This design was run with a modified .lib file in place of the original IHP SG13G2 PDK's. Gate delays, capacitances and power were changed (see the excerpt below), so these are not the results of the original IHP SG13G2. The PDK's .lef, .gds and wire RC files are unchanged.

## src/rtl/alu_pkg.sv

```systemverilog
// Shared widths and opcode encodings for the switch/button ALU wrapper.
package alu_pkg;

    localparam int unsigned SizeDataDefault = 8;
    localparam int unsigned SizeOpDefault   = 6;
    localparam int unsigned NButtonsDefault = 3;

    // Button bit positions on the board.
    localparam int unsigned BtnLoadA  = 0;
    localparam int unsigned BtnLoadB  = 1;
    localparam int unsigned BtnLoadOp = 2;

    localparam logic [5:0] OpAdd = 6'b100000;
    localparam logic [5:0] OpSub = 6'b100010;
    localparam logic [5:0] OpAnd = 6'b100100;
    localparam logic [5:0] OpOr  = 6'b100101;
    localparam logic [5:0] OpXor = 6'b100110;
    localparam logic [5:0] OpNor = 6'b100111;
    localparam logic [5:0] OpSrl = 6'b000010;
    localparam logic [5:0] OpSra = 6'b000011;

endpackage

```

## src/rtl/alu.sv

```systemverilog
// Combinational ALU: arithmetic, bitwise and shift ops selected by OP;
// unknown opcodes produce zero.
module alu
    import alu_pkg::*;
#(
    parameter int unsigned SIZEDATA = SizeDataDefault,
    parameter int unsigned SIZEOP   = SizeOpDefault
) (
    input  logic [SIZEDATA-1:0] A,
    input  logic [SIZEDATA-1:0] B,
    input  logic [SIZEOP-1:0]   OP,
    output logic [SIZEDATA-1:0] RESULT
);

    localparam logic [SIZEDATA-1:0] ShiftLimit = SIZEDATA'(SIZEDATA);

    logic                shift_oob;
    logic [SIZEDATA-1:0] srl_res;
    logic [SIZEDATA-1:0] sra_res;

    // Out-of-range shift amounts are clamped explicitly so the result never
    // depends on how a tool treats over-wide shifts.
    assign shift_oob = (B >= ShiftLimit);
    assign srl_res   = shift_oob ? '0 : (A >> B);
    assign sra_res   = shift_oob ? {SIZEDATA{A[SIZEDATA-1]}} : SIZEDATA'($signed(A) >>> B);

    always_comb begin
        RESULT = '0;
        case (OP)
            SIZEOP'(OpAdd): RESULT = A + B;
            SIZEOP'(OpSub): RESULT = A - B;
            SIZEOP'(OpAnd): RESULT = A & B;
            SIZEOP'(OpOr):  RESULT = A | B;
            SIZEOP'(OpXor): RESULT = A ^ B;
            SIZEOP'(OpNor): RESULT = ~(A | B);
            SIZEOP'(OpSrl): RESULT = srl_res;
            SIZEOP'(OpSra): RESULT = sra_res;
            default:        RESULT = '0;
        endcase
    end

endmodule

```

## src/rtl/alu_top.sv

```systemverilog
// Board wrapper: buttons latch the switch value into A, B or the opcode,
// and the LEDs show the ALU result of the latched values.
module alu_top
    import alu_pkg::*;
#(
    parameter int unsigned SIZEDATA  = SizeDataDefault,
    parameter int unsigned SIZEOP    = SizeOpDefault,
    parameter int unsigned N_BUTTONS = NButtonsDefault
) (
    input  logic                 CLK,
    input  logic                 RESET,
    input  logic [SIZEDATA-1:0]  SWITCHES,
    input  logic [N_BUTTONS-1:0] BUTTONS,
    output logic [SIZEDATA-1:0]  LEDS
);

    logic [SIZEDATA-1:0] a_q, a_d;
    logic [SIZEDATA-1:0] b_q, b_d;
    logic [SIZEOP-1:0]   op_q, op_d;

    // Buttons are plain level enables; holding one simply reloads each edge.
    always_comb begin
        a_d  = a_q;
        b_d  = b_q;
        op_d = op_q;
        if (BUTTONS[BtnLoadA]) begin
            a_d = SWITCHES;
        end
        if (BUTTONS[BtnLoadB]) begin
            b_d = SWITCHES;
        end
        if (BUTTONS[BtnLoadOp]) begin
            op_d = SWITCHES[SIZEOP-1:0];
        end
    end

    always_ff @(posedge CLK or negedge RESET) begin
        if (!RESET) begin
            a_q  <= '0;
            b_q  <= '0;
            op_q <= '0;
        end else begin
            a_q  <= a_d;
            b_q  <= b_d;
            op_q <= op_d;
        end
    end

    alu #(
        .SIZEDATA (SIZEDATA),
        .SIZEOP   (SIZEOP)
    ) u_alu (
        .A      (a_q),
        .B      (b_q),
        .OP     (op_q),
        .RESULT (LEDS)
    );

endmodule

```

## config.mk

```make
export PLATFORM = ihp-sg13g2
export DESIGN_NAME = alu_top
export DESIGN_NICKNAME = d
export VERILOG_FILES = /design/src/rtl/alu_pkg.sv /design/src/rtl/alu.sv /design/src/rtl/alu_top.sv
export SDC_FILE = /design/constraint.sdc
export NUM_CORES = 1
export LEC_CHECK = 0
export BUFFER_PORTS_ARGS = -buffer_cell sg13g2_buf_2
export CAP_MARGIN = 10
export CORE_ASPECT_RATIO = 0.6
export CORE_UTILIZATION = 43
export DETAILED_ROUTE_END_ITERATION = 8
export LIB_FILES = /design/modified/sg13g2_stdcell_typ_1p20V_25C.lib
export PLACE_DENSITY_LB_ADDON = 0.15
export SYNTH_ARGS = -nofsm -noshare
export SYNTH_HDL_FRONTEND = slang
export SYNTH_SLANG_ARGS = --single-unit
```

## constraint.sdc

```tcl
create_clock -name CLK -period 3.96 [get_ports CLK]
set_clock_uncertainty 0.15 [all_clocks]
set_input_delay 0.396 -clock CLK [delete_from_list [all_inputs] [get_ports CLK]]
set_output_delay 0.396 -clock CLK [all_outputs]
set_load 0.02 [all_outputs]
```

## ihp-sg13g2_excerpts/config.mk

```make
# Some lines of ihp-sg13g2/config.mk
# The design's config.mk overrides what is set with ?=.
export DONT_USE_CELLS += \
sg13g2_lgcp_1 \
sg13g2_sighold \
sg13g2_slgcp_1 \
sg13g2_dfrbp_2
export MIN_ROUTING_LAYER    ?= Metal2
export MAX_ROUTING_LAYER    ?= Metal5
```

## ihp-sg13g2_excerpts/tech.lef

```lef
# Some lines of ihp-sg13g2/lef/sg13g2_tech.lef
LAYER Metal2
  TYPE ROUTING ;
  DIRECTION VERTICAL ;
  PITCH 0.48 ;
  WIDTH 0.20 ;
END Metal2
LAYER Metal3
  TYPE ROUTING ;
  DIRECTION HORIZONTAL ;
  PITCH 0.42 ;
  WIDTH 0.20 ;
END Metal3
LAYER Metal4
  TYPE ROUTING ;
  DIRECTION VERTICAL ;
  PITCH 0.48 ;
  WIDTH 0.20 ;
END Metal4
LAYER Metal5
  TYPE ROUTING ;
  DIRECTION HORIZONTAL ;
  PITCH 0.42 ;
  WIDTH 0.20 ;
END Metal5
# Some lines of ihp-sg13g2/lef/sg13g2_stdcell.lef
SITE CoreSite
  CLASS CORE ;
  SIZE 0.48 BY 3.78 ;
END CoreSite
```

## ihp-sg13g2_excerpts/setRC.tcl

```tcl
# Some lines of ihp-sg13g2/setRC.tcl
# Resistance in kohm and capacitance in pF, per um of wire. Final timing uses extracted values instead.
set_layer_rc -layer Metal2 -resistance 2.53519E-03 -capacitance 1.69121E-04
set_layer_rc -layer Metal3 -resistance 1.54329E-03 -capacitance 1.82832E-04
set_layer_rc -layer Metal4 -resistance 6.31424E-04 -capacitance 1.66454E-04
set_layer_rc -layer Metal5 -resistance 6.84051E-04 -capacitance 8.57431E-05
set_wire_rc -signal -resistance 2.07259E-03 -capacitance 1.73072E-04
set_wire_rc -clock -resistance 2.48603E-03 -capacitance 1.44812E-04
```

## ihp-sg13g2_excerpts/modified/cells.lib

```liberty
/* Modified .lib (not the original IHP SG13G2 values) */
/* Excerpt of the modified library that the flow read. Cells: for some kinds of gate, the type with
   the most total area after synthesis of run 1. It also covers part of the worst setup path after
   synthesis of run 1. Delay tables are given for some arcs of that path, cut to the rows and
   columns near its slews and loads. Where several tables fit an arc's edges, the slowest sets its
   delay; tables that set no delay on this path are left out. Further tables are examples, with
   their first few index points only. Other cells, attributes and tables are omitted. */
/* /design/modified/sg13g2_stdcell_typ_1p20V_25C.lib (modified) */
library (sg13g2_stdcell_typ_1p20V_25C) {
  delay_model : table_lookup;
  capacitive_load_unit (1,pf);
  leakage_power_unit : "1pW";
  time_unit : "1ns";
  voltage_unit : "1V";
  nom_voltage : 1.2;
  power_lut_template (POWER_7x7ds1) {
    variable_1 : input_transition_time;
    variable_2 : total_output_net_capacitance;
  }
  lu_table_template (TIMING_DELAY_7x7ds1) {
    variable_1 : input_net_transition;
    variable_2 : total_output_net_capacitance;
  }
  power_lut_template (passive_POWER_7x1ds1) {
    variable_1 : input_transition_time;
  }
  cell (sg13g2_a221oi_1) {
    area : 14.5152;
    cell_leakage_power : 85.2422;
    pin (Y) {
      direction : "output";
      function : "!((A1*A2)+(B1*B2)+C1)";
      timing () {
        related_pin : "B2";
        timing_sense : negative_unate;
        timing_type : combinational;
        when : "(A1 * !A2 * B1 * !C1)";
        cell_fall (TIMING_DELAY_7x7ds1) {
          index_1 ("0.0186, 0.0966, 0.174");
          index_2 ("0.001, 0.0234");
          values ( \
            "0.059864, 0.173468", \
            "0.0960082, 0.218544", \
            "0.12051, 0.257671" \
          );
        }
      }
    }
    pin (A1) {
      direction : "input";
      capacitance : 0.00210625;
    }
    pin (A2) {
      direction : "input";
      capacitance : 0.00213175;
    }
    pin (B1) {
      direction : "input";
      capacitance : 0.00207642;
    }
    pin (B2) {
      direction : "input";
      capacitance : 0.00214462;
    }
    pin (C1) {
      direction : "input";
      capacitance : 0.00202769;
    }
  }
  cell (sg13g2_and2_1) {
    area : 9.072;
    cell_leakage_power : 75.6855;
    pin (X) {
      direction : "output";
      function : "(A*B)";
      timing () {
        related_pin : "A";
        timing_sense : positive_unate;
        timing_type : combinational;
        cell_rise (TIMING_DELAY_7x7ds1) {
          index_1 ("0.0186, 0.0966, 0.174");
          index_2 ("0.001, 0.0234");
          values ( \
            "0.0722643, 0.147239", \
            "0.107351, 0.183387", \
            "0.130376, 0.207313" \
          );
        }
      }
    }
    pin (A) {
      direction : "input";
      capacitance : 0.0019832;
    }
    pin (B) {
      direction : "input";
      capacitance : 0.00197817;
    }
  }
  cell (sg13g2_buf_1) {
    area : 7.2576;
    cell_leakage_power : 58.468;
    pin (X) {
      direction : "output";
      function : "A";
    }
    pin (A) {
      direction : "input";
      capacitance : 0.00165227;
    }
  }
  cell (sg13g2_buf_16) {
    area : 45.36;
    pin (X) {
      direction : "output";
      function : "A";
      timing () {
        related_pin : "A";
        timing_sense : positive_unate;
        timing_type : combinational;
        cell_fall (TIMING_DELAY_7x7ds1) {
          index_1 ("0.0186, 0.0966");
          index_2 ("0.001, 0.3744, 0.624");
          values ( \
            "0.0706976, 0.145107, 0.185149", \
            "0.112176, 0.188035, 0.227978" \
          );
        }
      }
    }
    pin (A) {
      direction : "input";
      capacitance : 0.0124464;
    }
  }
  cell (sg13g2_dfrbpq_1) {
    area : 48.9888;
    cell_leakage_power : 199.101;
    pin (Q) {
      direction : "output";
      function : "IQ";
      timing () {
        related_pin : "CLK";
        timing_sense : non_unate;
        timing_type : rising_edge;
        cell_fall (TIMING_DELAY_7x7ds1) {
          index_1 ("0.0186, 0.0966");
          index_2 ("0.001, 0.0234, 0.039");
          values ( \
            "0.191313, 0.259306, 0.302226", \
            "0.237949, 0.306098, 0.349188" \
          );
        }
      }
    }
    pin (CLK) {
      direction : "input";
      capacitance : 0.0026312;
      internal_power () {
        rise_power (passive_POWER_7x1ds1) {
          index_1 ("0.0186, 0.0966, 0.174");
          values ( \
            "0.0138085, 0.0133256, 0.0133586" \
          );
        }
      }
    }
    pin (D) {
      direction : "input";
      capacitance : 0.00134864;
    }
    pin (RESET_B) {
      direction : "input";
      capacitance : 0.00483233;
    }
    ff (IQ,IQN) {
      clear : "RESET_B'";
      clocked_on : "CLK";
      next_state : "D";
    }
  }
  cell (sg13g2_inv_1) {
    area : 5.4432;
    cell_leakage_power : 37.8019;
    pin (Y) {
      direction : "output";
      function : "!(A)";
      timing () {
        related_pin : "A";
        timing_sense : negative_unate;
        timing_type : combinational;
        cell_rise (TIMING_DELAY_7x7ds1) {
          index_1 ("0.0186, 0.0966, 0.174");
          index_2 ("0.001, 0.0234");
          values ( \
            "0.0207703, 0.0857459", \
            "0.0402317, 0.128653", \
            "0.0499539, 0.16264" \
          );
        }
      }
    }
    pin (A) {
      direction : "input";
      capacitance : 0.00266673;
    }
  }
  cell (sg13g2_mux2_1) {
    area : 18.144;
    cell_leakage_power : 145.34;
    pin (X) {
      direction : "output";
      function : "(!S*A0)+(S*A1)";
      timing () {
        related_pin : "A0";
        timing_sense : positive_unate;
        timing_type : combinational;
        cell_rise (TIMING_DELAY_7x7ds1) {
          index_1 ("0.0186, 0.0966, 0.174");
          index_2 ("0.001, 0.0234");
          values ( \
            "0.0785401, 0.148746", \
            "0.113845, 0.184382", \
            "0.13787, 0.209294" \
          );
        }
      }
      internal_power () {
        related_pin : "S";
        rise_power (POWER_7x7ds1) {
          index_1 ("0.0186, 0.0966");
          index_2 ("0.001, 0.0234, 0.039");
          values ( \
            "0.00853216, 0.00888993, 0.00891578", \
            "0.0084463, 0.00878593, 0.00884082" \
          );
        }
      }
    }
    pin (A0) {
      direction : "input";
      capacitance : 0.00283616;
    }
    pin (A1) {
      direction : "input";
      capacitance : 0.0029423;
    }
    pin (S) {
      direction : "input";
      capacitance : 0.00515132;
    }
  }
  cell (sg13g2_nand2_1) {
    area : 7.2576;
    cell_leakage_power : 49.5598;
    pin (Y) {
      direction : "output";
      function : "!(A*B)";
    }
    pin (A) {
      direction : "input";
      capacitance : 0.00259734;
    }
    pin (B) {
      direction : "input";
      capacitance : 0.00268031;
    }
  }
  cell (sg13g2_nand3b_1) {
    area : 12.7008;
    pin (Y) {
      direction : "output";
      function : "!(!A_N*B*C)";
      timing () {
        related_pin : "C";
        timing_sense : negative_unate;
        timing_type : combinational;
        cell_fall (TIMING_DELAY_7x7ds1) {
          index_1 ("0.0966, 0.174, 0.3294");
          index_2 ("0.001, 0.0234, 0.039");
          values ( \
            "0.106527, 0.283689, 0.400833", \
            "0.127413, 0.316285, 0.434954", \
            "0.156565, 0.372344, 0.49775" \
          );
        }
      }
    }
    pin (A_N) {
      direction : "input";
      capacitance : 0.0020003;
    }
    pin (B) {
      direction : "input";
      capacitance : 0.00267578;
    }
    pin (C) {
      direction : "input";
      capacitance : 0.00269086;
    }
  }
  cell (sg13g2_nor2_1) {
    area : 7.2576;
    cell_leakage_power : 30.6817;
    pin (Y) {
      direction : "output";
      function : "!(A+B)";
    }
    pin (A) {
      direction : "input";
      capacitance : 0.00237173;
    }
    pin (B) {
      direction : "input";
      capacitance : 0.00227687;
    }
  }
  cell (sg13g2_nor2_2) {
    area : 10.8864;
    pin (Y) {
      direction : "output";
      function : "!(A+B)";
      timing () {
        related_pin : "B";
        timing_sense : negative_unate;
        timing_type : combinational;
        cell_rise (TIMING_DELAY_7x7ds1) {
          index_1 ("0.0186, 0.0966, 0.174");
          index_2 ("0.001, 0.0234, 0.039");
          values ( \
            "0.0326139, 0.104283, 0.152224", \
            "0.0541641, 0.139904, 0.188921", \
            "0.0652533, 0.169694, 0.223046" \
          );
        }
      }
    }
    pin (A) {
      direction : "input";
      capacitance : 0.00452659;
    }
    pin (B) {
      direction : "input";
      capacitance : 0.00437137;
    }
  }
  cell (sg13g2_o21ai_1) {
    area : 9.072;
    cell_leakage_power : 88.648;
    pin (Y) {
      direction : "output";
      function : "!((A1+A2)*B1)";
      timing () {
        related_pin : "A2";
        timing_sense : negative_unate;
        timing_type : combinational;
        cell_rise (TIMING_DELAY_7x7ds1) {
          index_1 ("0.0186, 0.0966, 0.174");
          index_2 ("0.001, 0.0234, 0.039");
          values ( \
            "0.0532203, 0.196891, 0.2946", \
            "0.0799866, 0.229313, 0.327342", \
            "0.0987732, 0.260983, 0.359411" \
          );
        }
      }
      internal_power () {
        related_pin : "B1";
        rise_power (POWER_7x7ds1) {
          index_1 ("0.0186, 0.0966, 0.174");
          index_2 ("0.001, 0.0234");
          values ( \
            "0.00277909, 0.00362184", \
            "0.00252741, 0.00323452", \
            "0.00277073, 0.00299714" \
          );
        }
      }
    }
    pin (A1) {
      direction : "input";
      capacitance : 0.00333783;
    }
    pin (A2) {
      direction : "input";
      capacitance : 0.00330719;
    }
    pin (B1) {
      direction : "input";
      capacitance : 0.00317753;
    }
  }
  cell (sg13g2_or2_1) {
    area : 9.072;
    cell_leakage_power : 73.5328;
    pin (X) {
      direction : "output";
      function : "(A+B)";
      timing () {
        related_pin : "A";
        timing_sense : positive_unate;
        timing_type : combinational;
        cell_rise (TIMING_DELAY_7x7ds1) {
          index_1 ("0.0186, 0.0966");
          index_2 ("0.001, 0.0234, 0.039");
          values ( \
            "0.0512937, 0.11133, 0.150854", \
            "0.0851127, 0.145625, 0.185198" \
          );
        }
      }
    }
    pin (A) {
      direction : "input";
      capacitance : 0.00251812;
    }
    pin (B) {
      direction : "input";
      capacitance : 0.00234306;
    }
  }
  cell (sg13g2_xnor2_1) {
    area : 14.5152;
    pin (Y) {
      direction : "output";
      function : "!(A^B)";
      timing () {
        related_pin : "A";
        timing_sense : positive_unate;
        timing_type : combinational;
        when : "B";
        cell_fall (TIMING_DELAY_7x7ds1) {
          index_1 ("0.0186, 0.0966, 0.174");
          index_2 ("0.001, 0.0234");
          values ( \
            "0.111773, 0.263682", \
            "0.167572, 0.3198", \
            "0.204373, 0.357351" \
          );
        }
      }
    }
    pin (A) {
      direction : "input";
      capacitance : 0.00421634;
    }
    pin (B) {
      direction : "input";
      capacitance : 0.00381623;
    }
  }
  cell (sg13g2_xor2_1) {
    area : 14.5152;
    cell_leakage_power : 97.953;
    pin (X) {
      direction : "output";
      function : "(A^B)";
    }
    pin (A) {
      direction : "input";
      capacitance : 0.00430895;
    }
    pin (B) {
      direction : "input";
      capacitance : 0.00385171;
    }
  }
}
```

The following results are with the modified .lib, not the original.
After elaboration in Yosys (flattened, before gate mapping)
Index checks and enable logic that the tools add are counted.
- magnitude comparators: 1
- bitwise operators: 4
- shift operators: 2
- equality and inequality tests: 8
- add/sub/neg operators: 2
- multiplexer cells: 3
- operator list (cell ; count):
    one-hot mux 8 bit (8 select lines) ; 1
    equality test 6 bit, second input constant ; 6
    2-to-1 mux 8 bit ; 2
    equality test 6 x 2 -> 1 bit, second input constant ; 2
    adder 8 bit ; 1
    AND 8 bit ; 1
    greater-or-equal comparator 8 x 4 -> 1 bit, second input constant ; 1
    inverter 8 bit ; 1
    OR 8 bit ; 1
    right shift 8 x 8 -> 8 bit ; 1
    >>> shifter 8 x 8 -> 8 bit ; 1
    subtractor 8 bit ; 1
    XOR 8 bit ; 1
- register bits after elaboration: 22
- input port bits: 13
- output and inout port bits: 8

Depth between registers and ports, before layout
Gate-level depths: netlist of run 1.
- word-level depth: 3
- gate-level depth with buffers: 11
- gate-level depth less buffers: 9

By module
Synthesis of run 1 repeated with hierarchy kept, for this count alone.
- cells, all modules: 306
- area, all modules: 4183.8 µm²
- modules (own cells, without submodules) (module ; times used ; cells each ; area an instance (µm²)):
    alu ; 1 ; 259 ; 2592.6
    alu_top ; 1 ; 47 ; 1591.2

Worst setup path after synthesis of run 1
No wires, ideal clock.
- kind: register to output
- start: register b_q[3]
- end: output LEDS[6]
- required time: 3.414 ns
- cell stages (with the launch flop): 11
- setup slack: 1.632 ns
- arrival time: 1.782 ns
- path through: dfrbpq_1 > buf_16 > nor2_2 > nand3b_1 > o21ai_1 > xor2_1 > a21o_1 > a221oi_1 > nand2b_2 > xnor2_1 > o21ai_1
- word-level cells in the longest chain between the ends: 3
- elaborated cells between the ends (all ways): 8
- RTL lines (element ; RTL line ; RTL):
    start, declared ; alu_top.sv:18 ; logic [SIZEDATA-1:0] b_q, b_d;
    start signal, assigned ; alu_top.sv:40 ; b_q <= '0;
    start signal, assigned ; alu_top.sv:44 ; b_q <= b_d;
    greater-or-equal comparator 8 x 4 -> 1 bit, or another cell as far along ; alu.sv:23 ; assign shift_oob = (B >= ShiftLimit);
    2-to-1 mux 8 bit (on tied branches) ; alu.sv:25, alu.sv:24 ;
    one-hot mux 8 bit (8 select lines) * ; alu.sv:29 ; case (OP)
    end, declared ; alu_top.sv:14 ; output logic [SIZEDATA-1:0] LEDS
Every way passes the cells marked *; elsewhere a longest branch is shown, timed or not.

Worst setup path in the final report of run 1
- start: register op_q[3]
- end: output LEDS[6]
- word-level cells in the longest chain between the ends: 2
- elaborated cells between the ends (all ways): 9
- RTL lines (element ; RTL line ; RTL):
    start, declared ; alu_top.sv:19 ; logic [SIZEOP-1:0] op_q, op_d;
    start signal, assigned ; alu_top.sv:45 ; op_q <= op_d;
    equality test 6 x 2 -> 1 bit / equality test 6 bit (equally long branches) ; alu.sv:29 ;
    one-hot mux 8 bit (8 select lines) * ; alu.sv:29 ;
Marks and branches as above.

Use of the excerpt's cells after synthesis of run 1
- instances and area (cell type ; count ; total area (µm²)):
    dfrbpq_1 ; 22 ; 1077.8
    o21ai_1 ; 52 ; 471.7
    mux2_1 ; 18 ; 326.6
    nand2_1 ; 31 ; 225.0
    xor2_1 ; 15 ; 217.7
    buf_1 ; 27 ; 196.0
    a221oi_1 ; 12 ; 174.2
    nor2_1 ; 22 ; 159.7
    xnor2_1 ; 8 ; 116.1
    nand3b_1 ; 5 ; 63.5
    and2_1 ; 6 ; 54.4
    inv_1 ; 10 ; 54.4
    buf_16 ; 1 ; 45.4
    or2_1 ; 3 ; 27.2
    nor2_2 ; 1 ; 10.9
    other types (17) ; 87 ; 961.3
    total ; 320 ; 4181.8

Worst setup path after synthesis of run 1, arc by arc
No wires, ideal clock.
- kind: register to output
- launch clock arrival: 0.0000 ns
- arc by arc (cell type ; timing arc ; transitions ; input slew (ns) ; fanout ; load capacitance (pF) ; cell delay (ns) ; arrival at the output (ns)):
    dfrbpq_1 ; CLK to Q ; rise to fall ; 0.0000 ; 1 ; 0.0122 ; 0.2143 ; 0.2143
    buf_16 ; A to X ; fall to fall ; 0.0579 ; 9 ; 0.0228 ; 0.0960 ; 0.3103
    nor2_2 ; B to Y ; fall to rise ; 0.0242 ; 6 ; 0.0182 ; 0.0901 ; 0.4004
    nand3b_1 ; C to Y ; rise to fall ; 0.0976 ; 4 ; 0.0119 ; 0.1934 ; 0.5938
    o21ai_1 ; A2 to Y ; fall to rise ; 0.1584 ; 1 ; 0.0039 ; 0.1157 ; 0.7096
    xor2_1 ; B to X ; rise to rise ; 0.0874 ; 5 ; 0.0131 ; 0.2714 ; 0.9809
    a21o_1 ; A2 to X ; rise to rise ; 0.2147 ; 1 ; 0.0022 ; 0.1867 ; 1.1677
    a221oi_1 ; B2 to Y ; rise to fall ; 0.0349 ; 1 ; 0.0020 ; 0.0723 ; 1.2400
    nand2b_2 ; A_N to Y ; fall to fall ; 0.1221 ; 3 ; 0.0091 ; 0.1869 ; 1.4269
    xnor2_1 ; A to Y ; fall to fall ; 0.0646 ; 1 ; 0.0031 ; 0.1591 ; 1.5860
    o21ai_1 ; A2 to Y ; fall to rise ; 0.0706 ; 1 ; 0.0200 ; 0.1961 ; 1.7821
- arrival time: 1.7821 ns
- required time: 3.4140 ns
- setup slack: 1.6319 ns

The following results are with the modified .lib, not the original.
==> flow_summary.yaml, run 1 <==
critical_path:
  path_cells: "nor3_1 -> nand3_1 -> o21ai_1 -> xor2_1 -> a21o_1 -> a221oi_1 -> nand2b_2 -> xnor2_1 -> o21ai_1 -> buf_2"
  critPathKind: "reg -> out"
  required_ns: 3.41
  crit_fanout: 7
  cp_slowest_cell: "nand3_1"
  critPathMaxStageDelay_ns: 0.41
  reg2reg_slack_ns: 2.82
  start_kind: "flip-flop"
  r2r_start: "a_q[7]$_DFFE_PN0P_"
  cp_common_cell: "o21ai_1"
  r2r_cells: 3
  crit_path_end_kind: "primary output"
  r2r-end: "a_q[7]$_DFFE_PN0P_"
  arrival_ns: 2.45
routing:
  routed_wl_um: 9650
  vias: 2402
  dr.pass1.iters: 4
  avgRoutedWirePerCell_um: 27.8
  vias_per_cell: 6.92
  ant_nets: 0
  metal4_length_um: 205
  wl_metal2_um: 4320
  initialDrtViolationCount: 148
  wl_metal3_um: 5120
  drc: 0
floorplanning:
  core_sq_um: 9100
  initial_core_util: 0.460
  num_rows: 19
  nWellTaps: 0
  dieHeight_um: 111
  die_w_um: 162
  io_pins: 21
  die-area_sq_um: 18100
pwr:
  p_total_mw: 0.772
  power.density_nw_per_um2: 174
  ir_drop_mv: 2.87
  p_leak_nw: 147
clocking:
  cts-hold-fix-buffers: 0
  ctsResizeCount: 0
  htree_levels: 2
  cts_buffers: 5
  clk_pin_slew_ns: 0.05
  cts.sinks: 22
  clock_latency_ns: 0.21
  cts_root_buf: "buf_4"
  postCtsSetupBuffers: 0
  cts_max_path_buffers: 2
  cts_tree: "done"
global_route:
  overflow: 0
  grt_pass1_wl_um: 15500
  grt_max_degree: 9
  grt_pass1_vias: 2476
  antenna_found_initial: 0
  grt_usage: 0.0743
logic_synthesis:
  netlist_area_sq_um: 4180
  ys_ff_latch: 22
  synth_top_area_frac: 0.258
  ys_seq_area_frac: 0.258
  ys_types: 32
  yosysMostFrequentCell: "o21ai_1"
  yosysWarnings: 1
  synth_area_leader_cell: "dfrbpq_1"
  syn_nets: 333
  synthTopCellsByArea: "dfrbpq_1, o21ai_1, mux2_1"
  postSynthAreaPerCell_sq_um: 13.1
  synth_commonest_cells: "o21ai_1, nand2_1, buf_1"
  synth-main-ff-cell: "dfrbpq_1"
  syn_inst: 320
timing:
  post-route-min-period_ns: 3.00
  hold_viol_final: 0
  drv_slew: 0
  tns_ns: 0
  max_freq_mhz: 334
  rsz0062_at_grt: "no"
  setup_violations: 0
  drv_fanout: 0
  worst_slew_pin_slew_ns: 0.416
  relSlewSlack: 0.834
  period_share: 0.757
job:
  drv_cap: 0
placement:
  hpwlAfterDp_um: 7860
  place_congestion: 0.486
  io_buffers: 20
layout:
  num-nets-final: 360
  fin_util: 0.486
  multi_input_area_sq_um: 2770
  drive_above_1_share: 0.0922
  insertedDiodeCount: 0
  fill_cells: 591
  area_growth_pct: 5.73
  seq_area_sq_um: 1080
hold_path:
  hp-class: "in -> reg"
  hold_depth: 2
  worstHoldEndpoint: "a_q[2]$_DFFE_PN0P_"
  holdCritStartpoint: "BUTTONS[0]"
status:
  status: "complete, no violations"
flip-flops by register name, summed over array words and instances (netlist names):
name / count
a_q: 8
b_q: 8
op_q: 6
area by class of cell:
class / instances / share of cell area
Inverter: 11 / 0.0140
Clock buffer: 7 / 0.0230
Multi-Input combinational cell: 256 / 0.627
Sequential cell: 22 / 0.244
Timing Repair Buffer: 51 / 0.0919
critical path: cells and delay by family, from the launching register on:
kind	cells	cell delay, ns
compound gates	4	0.51
buf+inv	1	0.12
simple gates	3	0.84
xor+xnor	2	0.50
flops	1	0.25
logic make-up (layout without fill, tap and decap cells):
group / count (synthesis) / after routing / synth area share
buffers and inverters: 42 / 69 / 0.0790
flip-flops: 22 / 22 / 0.258
multiplexers: 21 / 21 / 0.105
AO/OA/AOI/OAI: 99 / 99 / 0.240
AND/OR/NAND/NOR: 113 / 113 / 0.238
XOR/XNOR: 23 / 23 / 0.0798
report_power, final:
part           internal [mW]  total [mW]  switching (mW)
clock network         0.0877       0.134          0.0466
logic                  0.108       0.218           0.111
registers              0.398       0.419          0.0205
stage by stage:
stage               instance area (sq um)  setup slack, ns  std cells  hold WS, ns
floorplan                            4180             1.63        320        0.189
global placement                     4320             1.33        340        0.217
detailed placement                   4320             1.26        340        0.215
CTS                                  4420             1.02        347        0.202
global route                         4420            0.743        347        0.202
finish                               4420            0.962        347        0.208
how the worst max path moves through the flow:
stage,start,endpoint
2_1_floorplan,b_q[3]$_DFFE_PN0P_,LEDS[6]
3_5_place_dp,op_q[3]$_DFFE_PN0P_,LEDS[6]
3_3_place_gp,b_q[2]$_DFFE_PN0P_,LEDS[7]
4_1_cts,op_q[3]$_DFFE_PN0P_,LEDS[6]
6_report,op_q[3]$_DFFE_PN0P_,LEDS[6]
5_1_grt,op_q[3]$_DFFE_PN0P_,LEDS[6]
placed cells by master, fill, tap and decap left out:
cell type  count
nand2_1       31
and2_1         6
xor2_1        15
buf_4          7
nand3b_1       5
a221oi_1      12
nor2b_1        4
dfrbpq_1      22
o21ai_1       52
nand3_1       10
nor3_1         8
buf_1         31
nor2b_2        1
nor4_1         5
nand2b_2       1
or3_1          2
and3_1         1
buf_2         20
nor2_2         1
mux4_1         3
mux2_1        18
or2_1          3
nor2_1        22
xnor2_1        8
nand2b_1       6
inv_2          1
a21o_1         6
nor3_2         1
a22oi_1       10
nand4_1        6
a21oi_1       19
inv_1         10
layer usage:
metal / global-route usage / vias to the layer above / share of wire
Metal1: - / 1210 / -
Metal2: 0.155 / 1134 / 0.45
Metal3: 0.142 / 58 / 0.53
Metal4: 0.000509 / 0 / 0.021
Metal5: 0 / - / 0
Power figures use the tool's default switching activity.
==> run 2, diff against run 1 <==
--- a/config.mk
+++ b/config.mk
@@ -5,6 +5,7 @@
 export SDC_FILE = /design/constraint.sdc
 export NUM_CORES = 1
 export LEC_CHECK = 0
+export ABC_AREA = 1
 export BUFFER_PORTS_ARGS = -buffer_cell sg13g2_buf_2
 export CAP_MARGIN = 10
 export CORE_ASPECT_RATIO = 0.6
==> constraint.sdc (replaced) <==
create_clock -name CLK -period 2.7 [get_ports CLK]
set_clock_uncertainty 0.15 [all_clocks]
set_input_delay 0.27 -clock CLK [delete_from_list [all_inputs] [get_ports CLK]]
set_output_delay 0.27 -clock CLK [all_outputs]
set_load 0.02 [all_outputs]
The following results are with the modified .lib, not the original.
==> run 2 against run 1 <==
Register-to-register slack worse by 1.1 ns. Combinational power is 17% higher. Final area is 8.5% lower. Via count is 8.2% lower. Final cell count is 2.9% higher. Synthesized cell count is 1.9% higher. Sequential share of layout area is 2.3 points higher. Largest power group unchanged. Sequential cell count stayed put. Sequential power is 44% higher. Utilization is 0.77 points higher. Clock power is 48% higher. Synthesized area is 9.7% lower.
==> flow_summary.yaml, run 2 <==
clocking:
  htree_levels: 2
  cts_root_buf: "buf_4"
  cts-hold-fix-buffers: 0
  cts_tree: "done"
  cts.sinks: 22
  clk_pin_slew_ns: 0.05
  clock_latency_ns: 0.20
  cts_buffers: 5
  cts_max_path_buffers: 2
layout:
  multi_input_area_sq_um: 2340
  final_common_cell: "nor2_1"
  drive_above_1_share: 0.154
  seq_area_sq_um: 1080
  num-nets-final: 370
  fill_cells: 507
  insertedDiodeCount: 0
  area_growth_pct: 7.11
  mostFrequentLayoutCells: "nor2_1, o21ai_1, nand2_1, inv_1, dfrbpq_1"
  reg_top3: "a_q x8, b_q x8, op_q x6"
routing:
  drc: 0
  dr.pass1.iters: 5
  initialDrtViolationCount: 113
  vias: 2206
  vias_per_cell: 6.18
  avgRoutedWirePerCell_um: 24.0
  ant_nets: 0
  routed_wl_um: 8550
timing:
  relSlewSlack: 0.771
  rsz0062_at_grt: "no"
  period_share: 0.910
  max_freq_mhz: 407
  drv_slew: 0
  drv_fanout: 0
  worst_slew_pin_slew_ns: 0.574
  setup_violations: 0
  post-route-min-period_ns: 2.46
  hold_viol_final: 0
  tns_ns: 0
floorplanning:
  nWellTaps: 0
  die_w_um: 156
  die-area_sq_um: 16800
  num_rows: 18
  dieHeight_um: 108
  io_pins: 21
  initial_core_util: 0.461
  core_sq_um: 8200
global_route:
  grt_usage: 0.0745
  grt_max_degree: 9
  overflow: 0
  antenna_found_initial: 0
  grt_pass1_wl_um: 14100
  grt_pass1_vias: 2266
logic_synthesis:
  ys_ff_latch: 22
  netlist_area_sq_um: 3780
  postSynthAreaPerCell_sq_um: 11.6
  synth_commonest_cells: "nor2_1, o21ai_1, nand2_1"
  ys_types: 28
  yosysMostFrequentCell: "nor2_1"
  syn_inst: 326
  ys_seq_area_frac: 0.285
  syn_nets: 339
  yosysWarnings: 1
  synth-main-ff-cell: "dfrbpq_1"
  synth_area_leader_cell: "dfrbpq_1"
  synthTopCellsByArea: "dfrbpq_1, o21ai_1, nor2_1"
  synth_top_area_frac: 0.285
placement:
  place_congestion: 0.498
  hpwlAfterDp_um: 7130
  io_buffers: 20
critical_path:
  crit_path_end_kind: "primary output"
  critPathKind: "reg -> out"
  arrival_ns: 2.04
  critPathMaxStageDelay_ns: 0.33
  crit_fanout: 6
  start_kind: "flip-flop"
  required_ns: 2.28
  path_cells: "nor2_1 -> nand3_1 -> inv_2 -> nand2_1 -> a21oi_1 -> nor2_1 -> nor3_1 -> nor2b_1 -> nor3_1 -> nand2b_1 -> nand4_1 -> buf_2"
  cp_slowest_cell: "nand3_1"
pwr:
  power.density_nw_per_um2: 261
  p_leak_nw: 131
  p_total_mw: 1.06
  ir_drop_mv: 3.55
job:
  drv_cap: 0
status:
  status: "complete, no violations"
hold_path:
  hp-class: "in -> reg"
[run 2: cell count changes after synthesis, moves of 12 or more]
cell,previous run,this run
mux2_1,18,3
nor2_1,22,52
buf_1,27,9
inv_1,10,34
xor2_1,15,3
[run 2: kinds of logic after synthesis]
family | count (synthesis) | synth area share
and+or+nand+nor | 167 | 0.382
AOI/OAI and AO/OA | 72 | 0.179
buffers and inverters | 51 | 0.0965
DFF | 22 | 0.285
xor gates and xnor gates | 11 | 0.0423
muxes | 3 | 0.0144
[run 2: through the flow]
step	instances	area (sq um)	setup slack (ns)	util	hold slack (ns)
finish	357	4050	0.242	0.494	0.0921
global route	357	4050	0.0230	0.494	0.0899
CTS	356	4030	0.160	0.492	0.0863
detailed placement	349	3930	0.406	0.480	0.202
global placement	349	3930	0.516	0.480	0.204
floorplan	326	3780	0.762	-	0.175
[run 2: where the power goes]
group	switching, mW	internal (mW)	total [mW]
combinational	0.136	0.119	0.255
clock	0.0695	0.129	0.198
sequential	0.0213	0.583	0.605
total	0.227	0.831	1.06
[run 2: worst paths after layout]
kind / startpoint / end / slack [ns] / depth (start not counted)
worst max-delay path: b_q[4]$_DFFE_PN0P_ / LEDS[0] / 0.24 / 12
worst min-delay path: BUTTONS[2] / op_q[3]$_DFFE_PN0P_ / 0.09 / 2
worst max register to register: b_q[2]$_DFFE_PN0P_ / b_q[2]$_DFFE_PN0P_ / 1.72 / 3
worst min register to register: op_q[5]$_DFFE_PN0P_ / op_q[5]$_DFFE_PN0P_ / 0.22 / 2
max in group asynchronous: RESET / a_q[0]$_DFFE_PN0P_ / 1.67 / 3
min in group asynchronous: RESET / a_q[4]$_DFFE_PN0P_ / 0.17 / 1
[run 2: layer usage]
metal   part of all wire  track usage  wire length, um
Metal2              0.43        0.162             3720
Metal3              0.53        0.139             4540
Metal4             0.034            0              295
Metal5           0.00047            0                4
[run 2: repair_timing]
item | in CTS | in global routing
resized for setup | 0 | 2
setup endpoints to repair | 0 | 2
setup buffers | 0 | 1
[run 2: cell type report]
cell class              instances  share of cell area
clock buffers                   7              0.0251
flip-flops and latches         22               0.266
repair buffers                 36              0.0740
inverters                      39              0.0565
multi-input cells             253               0.578
[run 2: critical path: cells and delay by family (launching register included)]
family / cells / cell delay [ns]
AO/OA/AOI/OAI: 1 / 0.16
buffers and inverters: 2 / 0.27
flip-flops: 1 / 0.25
AND/OR/NAND/NOR: 9 / 1.12
==> run 3, diff against run 2 <==
--- a/config.mk
+++ b/config.mk
@@ -9,10 +9,12 @@
 export BUFFER_PORTS_ARGS = -buffer_cell sg13g2_buf_2
 export CAP_MARGIN = 10
 export CORE_ASPECT_RATIO = 0.6
+export CORE_MARGIN = 20
 export CORE_UTILIZATION = 43
 export DETAILED_ROUTE_END_ITERATION = 8
 export LIB_FILES = /design/modified/sg13g2_stdcell_typ_1p20V_25C.lib
 export PLACE_DENSITY_LB_ADDON = 0.15
+export SETUP_SLACK_MARGIN = 0.4
 export SYNTH_ARGS = -nofsm -noshare
 export SYNTH_HDL_FRONTEND = slang
 export SYNTH_SLANG_ARGS = --single-unit
The following results are with the modified .lib, not the original.
==> run 3 against run 2 <==
Sequential power increased by 0.8%. Die area grew 8.0%. Clock power increased by 3%. Register-to-register slack hardly changed. Fmax is 0.75% higher. Wire length is 6.5% higher. Via count up 4.2%. Total power increased by 4.4%. Final area increased by 6.8%. Combinational power up 14%. Global-route usage decreased by 0.47 points. Critical path type unchanged. Largest power group unchanged.
==> flow_summary.yaml, run 3 (same netlist as run 2, synthesis figures left out) <==
status:
  status: "complete, no violations"
timing:
  rsz0062_at_grt: "yes"
  setup_violations: 0
  tns_ns: 0
  post-route-min-period_ns: 2.44
  max_freq_mhz: 410
  period_share: 0.904
  relSlewSlack: 0.850
  drv_slew: 0
  drv_fanout: 0
  whs_ns: 0.0749
  worst_slew_pin_slew_ns: 0.377
  hold_viol_final: 0
layout:
  insertedDiodeCount: 0
  drive_above_1_share: 0.173
  mostFrequentLayoutCells: "nor2_1, o21ai_1, buf_1, nand2_1, inv_1"
  final_cell_area_sq_um: 4320
  final_common_cell: "nor2_1"
  num-nets-final: 400
  reg_top3: "a_q x8, b_q x8, op_q x6"
  fin_util: 0.527
  fill_cells: 514
  area_growth_pct: 14.4
  multi_input_area_sq_um: 2370
  seq_area_sq_um: 1090
clocking:
  cts.sinks: 22
  cts_tree: "done"
  cts_max_path_buffers: 2
  cts_buffers: 5
  cts_root_buf: "buf_4"
  clock_latency_ns: 0.21
  htree_levels: 2
  cts-hold-fix-buffers: 0
  clk_pin_slew_ns: 0.05
hold_path:
  hp-class: "in -> reg"
routing:
  initialDrtViolationCount: 123
  drc: 0
  vias: 2298
  wl_metal2_um: 4240
  wl_metal3_um: 4600
  dr.pass1.iters: 4
  routed_wl_um: 9110
  metal4_length_um: 271
  vias_per_cell: 5.94
  avgRoutedWirePerCell_um: 23.5
  ant_nets: 0
placement:
  place_congestion: 0.479
  io_buffers: 20
  hpwlAfterDp_um: 7130
  placed_area_sq_um: 3920
global_route:
  grt_max_degree: 9
  overflow: 0
  antenna_found_initial: 0
  grt_usage: 0.0698
  grt_pass1_wl_um: 14300
  grt_pass1_vias: 2287
floorplanning:
  die-area_sq_um: 18100
  dieHeight_um: 113
  die_w_um: 161
  initial_core_util: 0.461
  core_sq_um: 8200
  nWellTaps: 0
  io_pins: 21
  num_rows: 18
critical_path:
  reg2reg_slack_ns: 1.71
  crit_fanout: 8
  critPathKind: "reg -> out"
  required_ns: 2.28
  start_kind: "flip-flop"
  crit_path_end_kind: "primary output"
  arrival_ns: 2.02
pwr:
  p_leak_nw: 122
  p_total_mw: 1.10
  ir_drop_mv: 4.80
  power.density_nw_per_um2: 256
job:
  drv_cap: 0
run 3: layer usage:
| metal | up-vias | global-route usage | share of wire |
|---|---|---|---|
| Metal4 | 0 | 0 | 0.030 |
| Metal2 | 1031 | 0.156 | 0.47 |
| Metal5 | - | 0 | 0 |
| Metal1 | 1216 | - | - |
| Metal3 | 51 | 0.127 | 0.50 |
run 3: power by group:
group	switching (mW)	internal, mW
Sequential	0.0237	0.586
Clock	0.0745	0.129
Combinational	0.144	0.147
run 3: repair_timing:
item,4_1_cts,5_1_grt
pin swaps,4,5
gates resized for setup,8,7
setup endpoints to repair,5,8
setup buffers,31,2
run 3: final timing paths:
check	start	endpoint	depth (start not counted)
min in group asynchronous	RESET	b_q[7]$_DFFE_PN0P_	1
max in group asynchronous	RESET	a_q[0]$_DFFE_PN0P_	3
worst max-delay path	op_q[5]$_DFFE_PN0P_	LEDS[3]	19
worst min-delay path	BUTTONS[2]	op_q[3]$_DFFE_PN0P_	2
worst max register to register	b_q[2]$_DFFE_PN0P_	b_q[2]$_DFFE_PN0P_	3
worst min register to register	op_q[1]$_DFFE_PN0P_	op_q[1]$_DFFE_PN0P_	2
run 3: cell type report:
class	instances	share of cell area
inverters	39	0.0533
multi-input cells	253	0.548
clock buffers	7	0.0235
flip-flops and latches	22	0.251
repair buffers	66	0.123
run 3: critical path, stage by stage, from the launching register on:
cell	delay [ns]
dfrbpq_1	0.23
inv_2	0.04
nor2_2	0.08
nand2_2	0.09
nor2b_2	0.12
buf_8	0.13
nor2_1	0.03
nor2_1	0.10
o21ai_1	0.08
nor2b_2	0.11
nor3_2	0.11
buf_1	0.10
buf_1	0.06
buf_1	0.07
buf_1	0.07
buf_1	0.06
buf_1	0.06
nand2b_1	0.08
o21ai_1	0.06
buf_2	0.12
run 3: metrics by stage:
| step | setup slack (ns) | std cells |
|---|---|---|
| detailed placement | 0.415 | 347 |
| global route | 0.0819 | 387 |
| floorplan | 0.762 | 326 |
| CTS | 0.305 | 385 |
| finish | 0.260 | 387 |
| global placement | 0.535 | 347 |
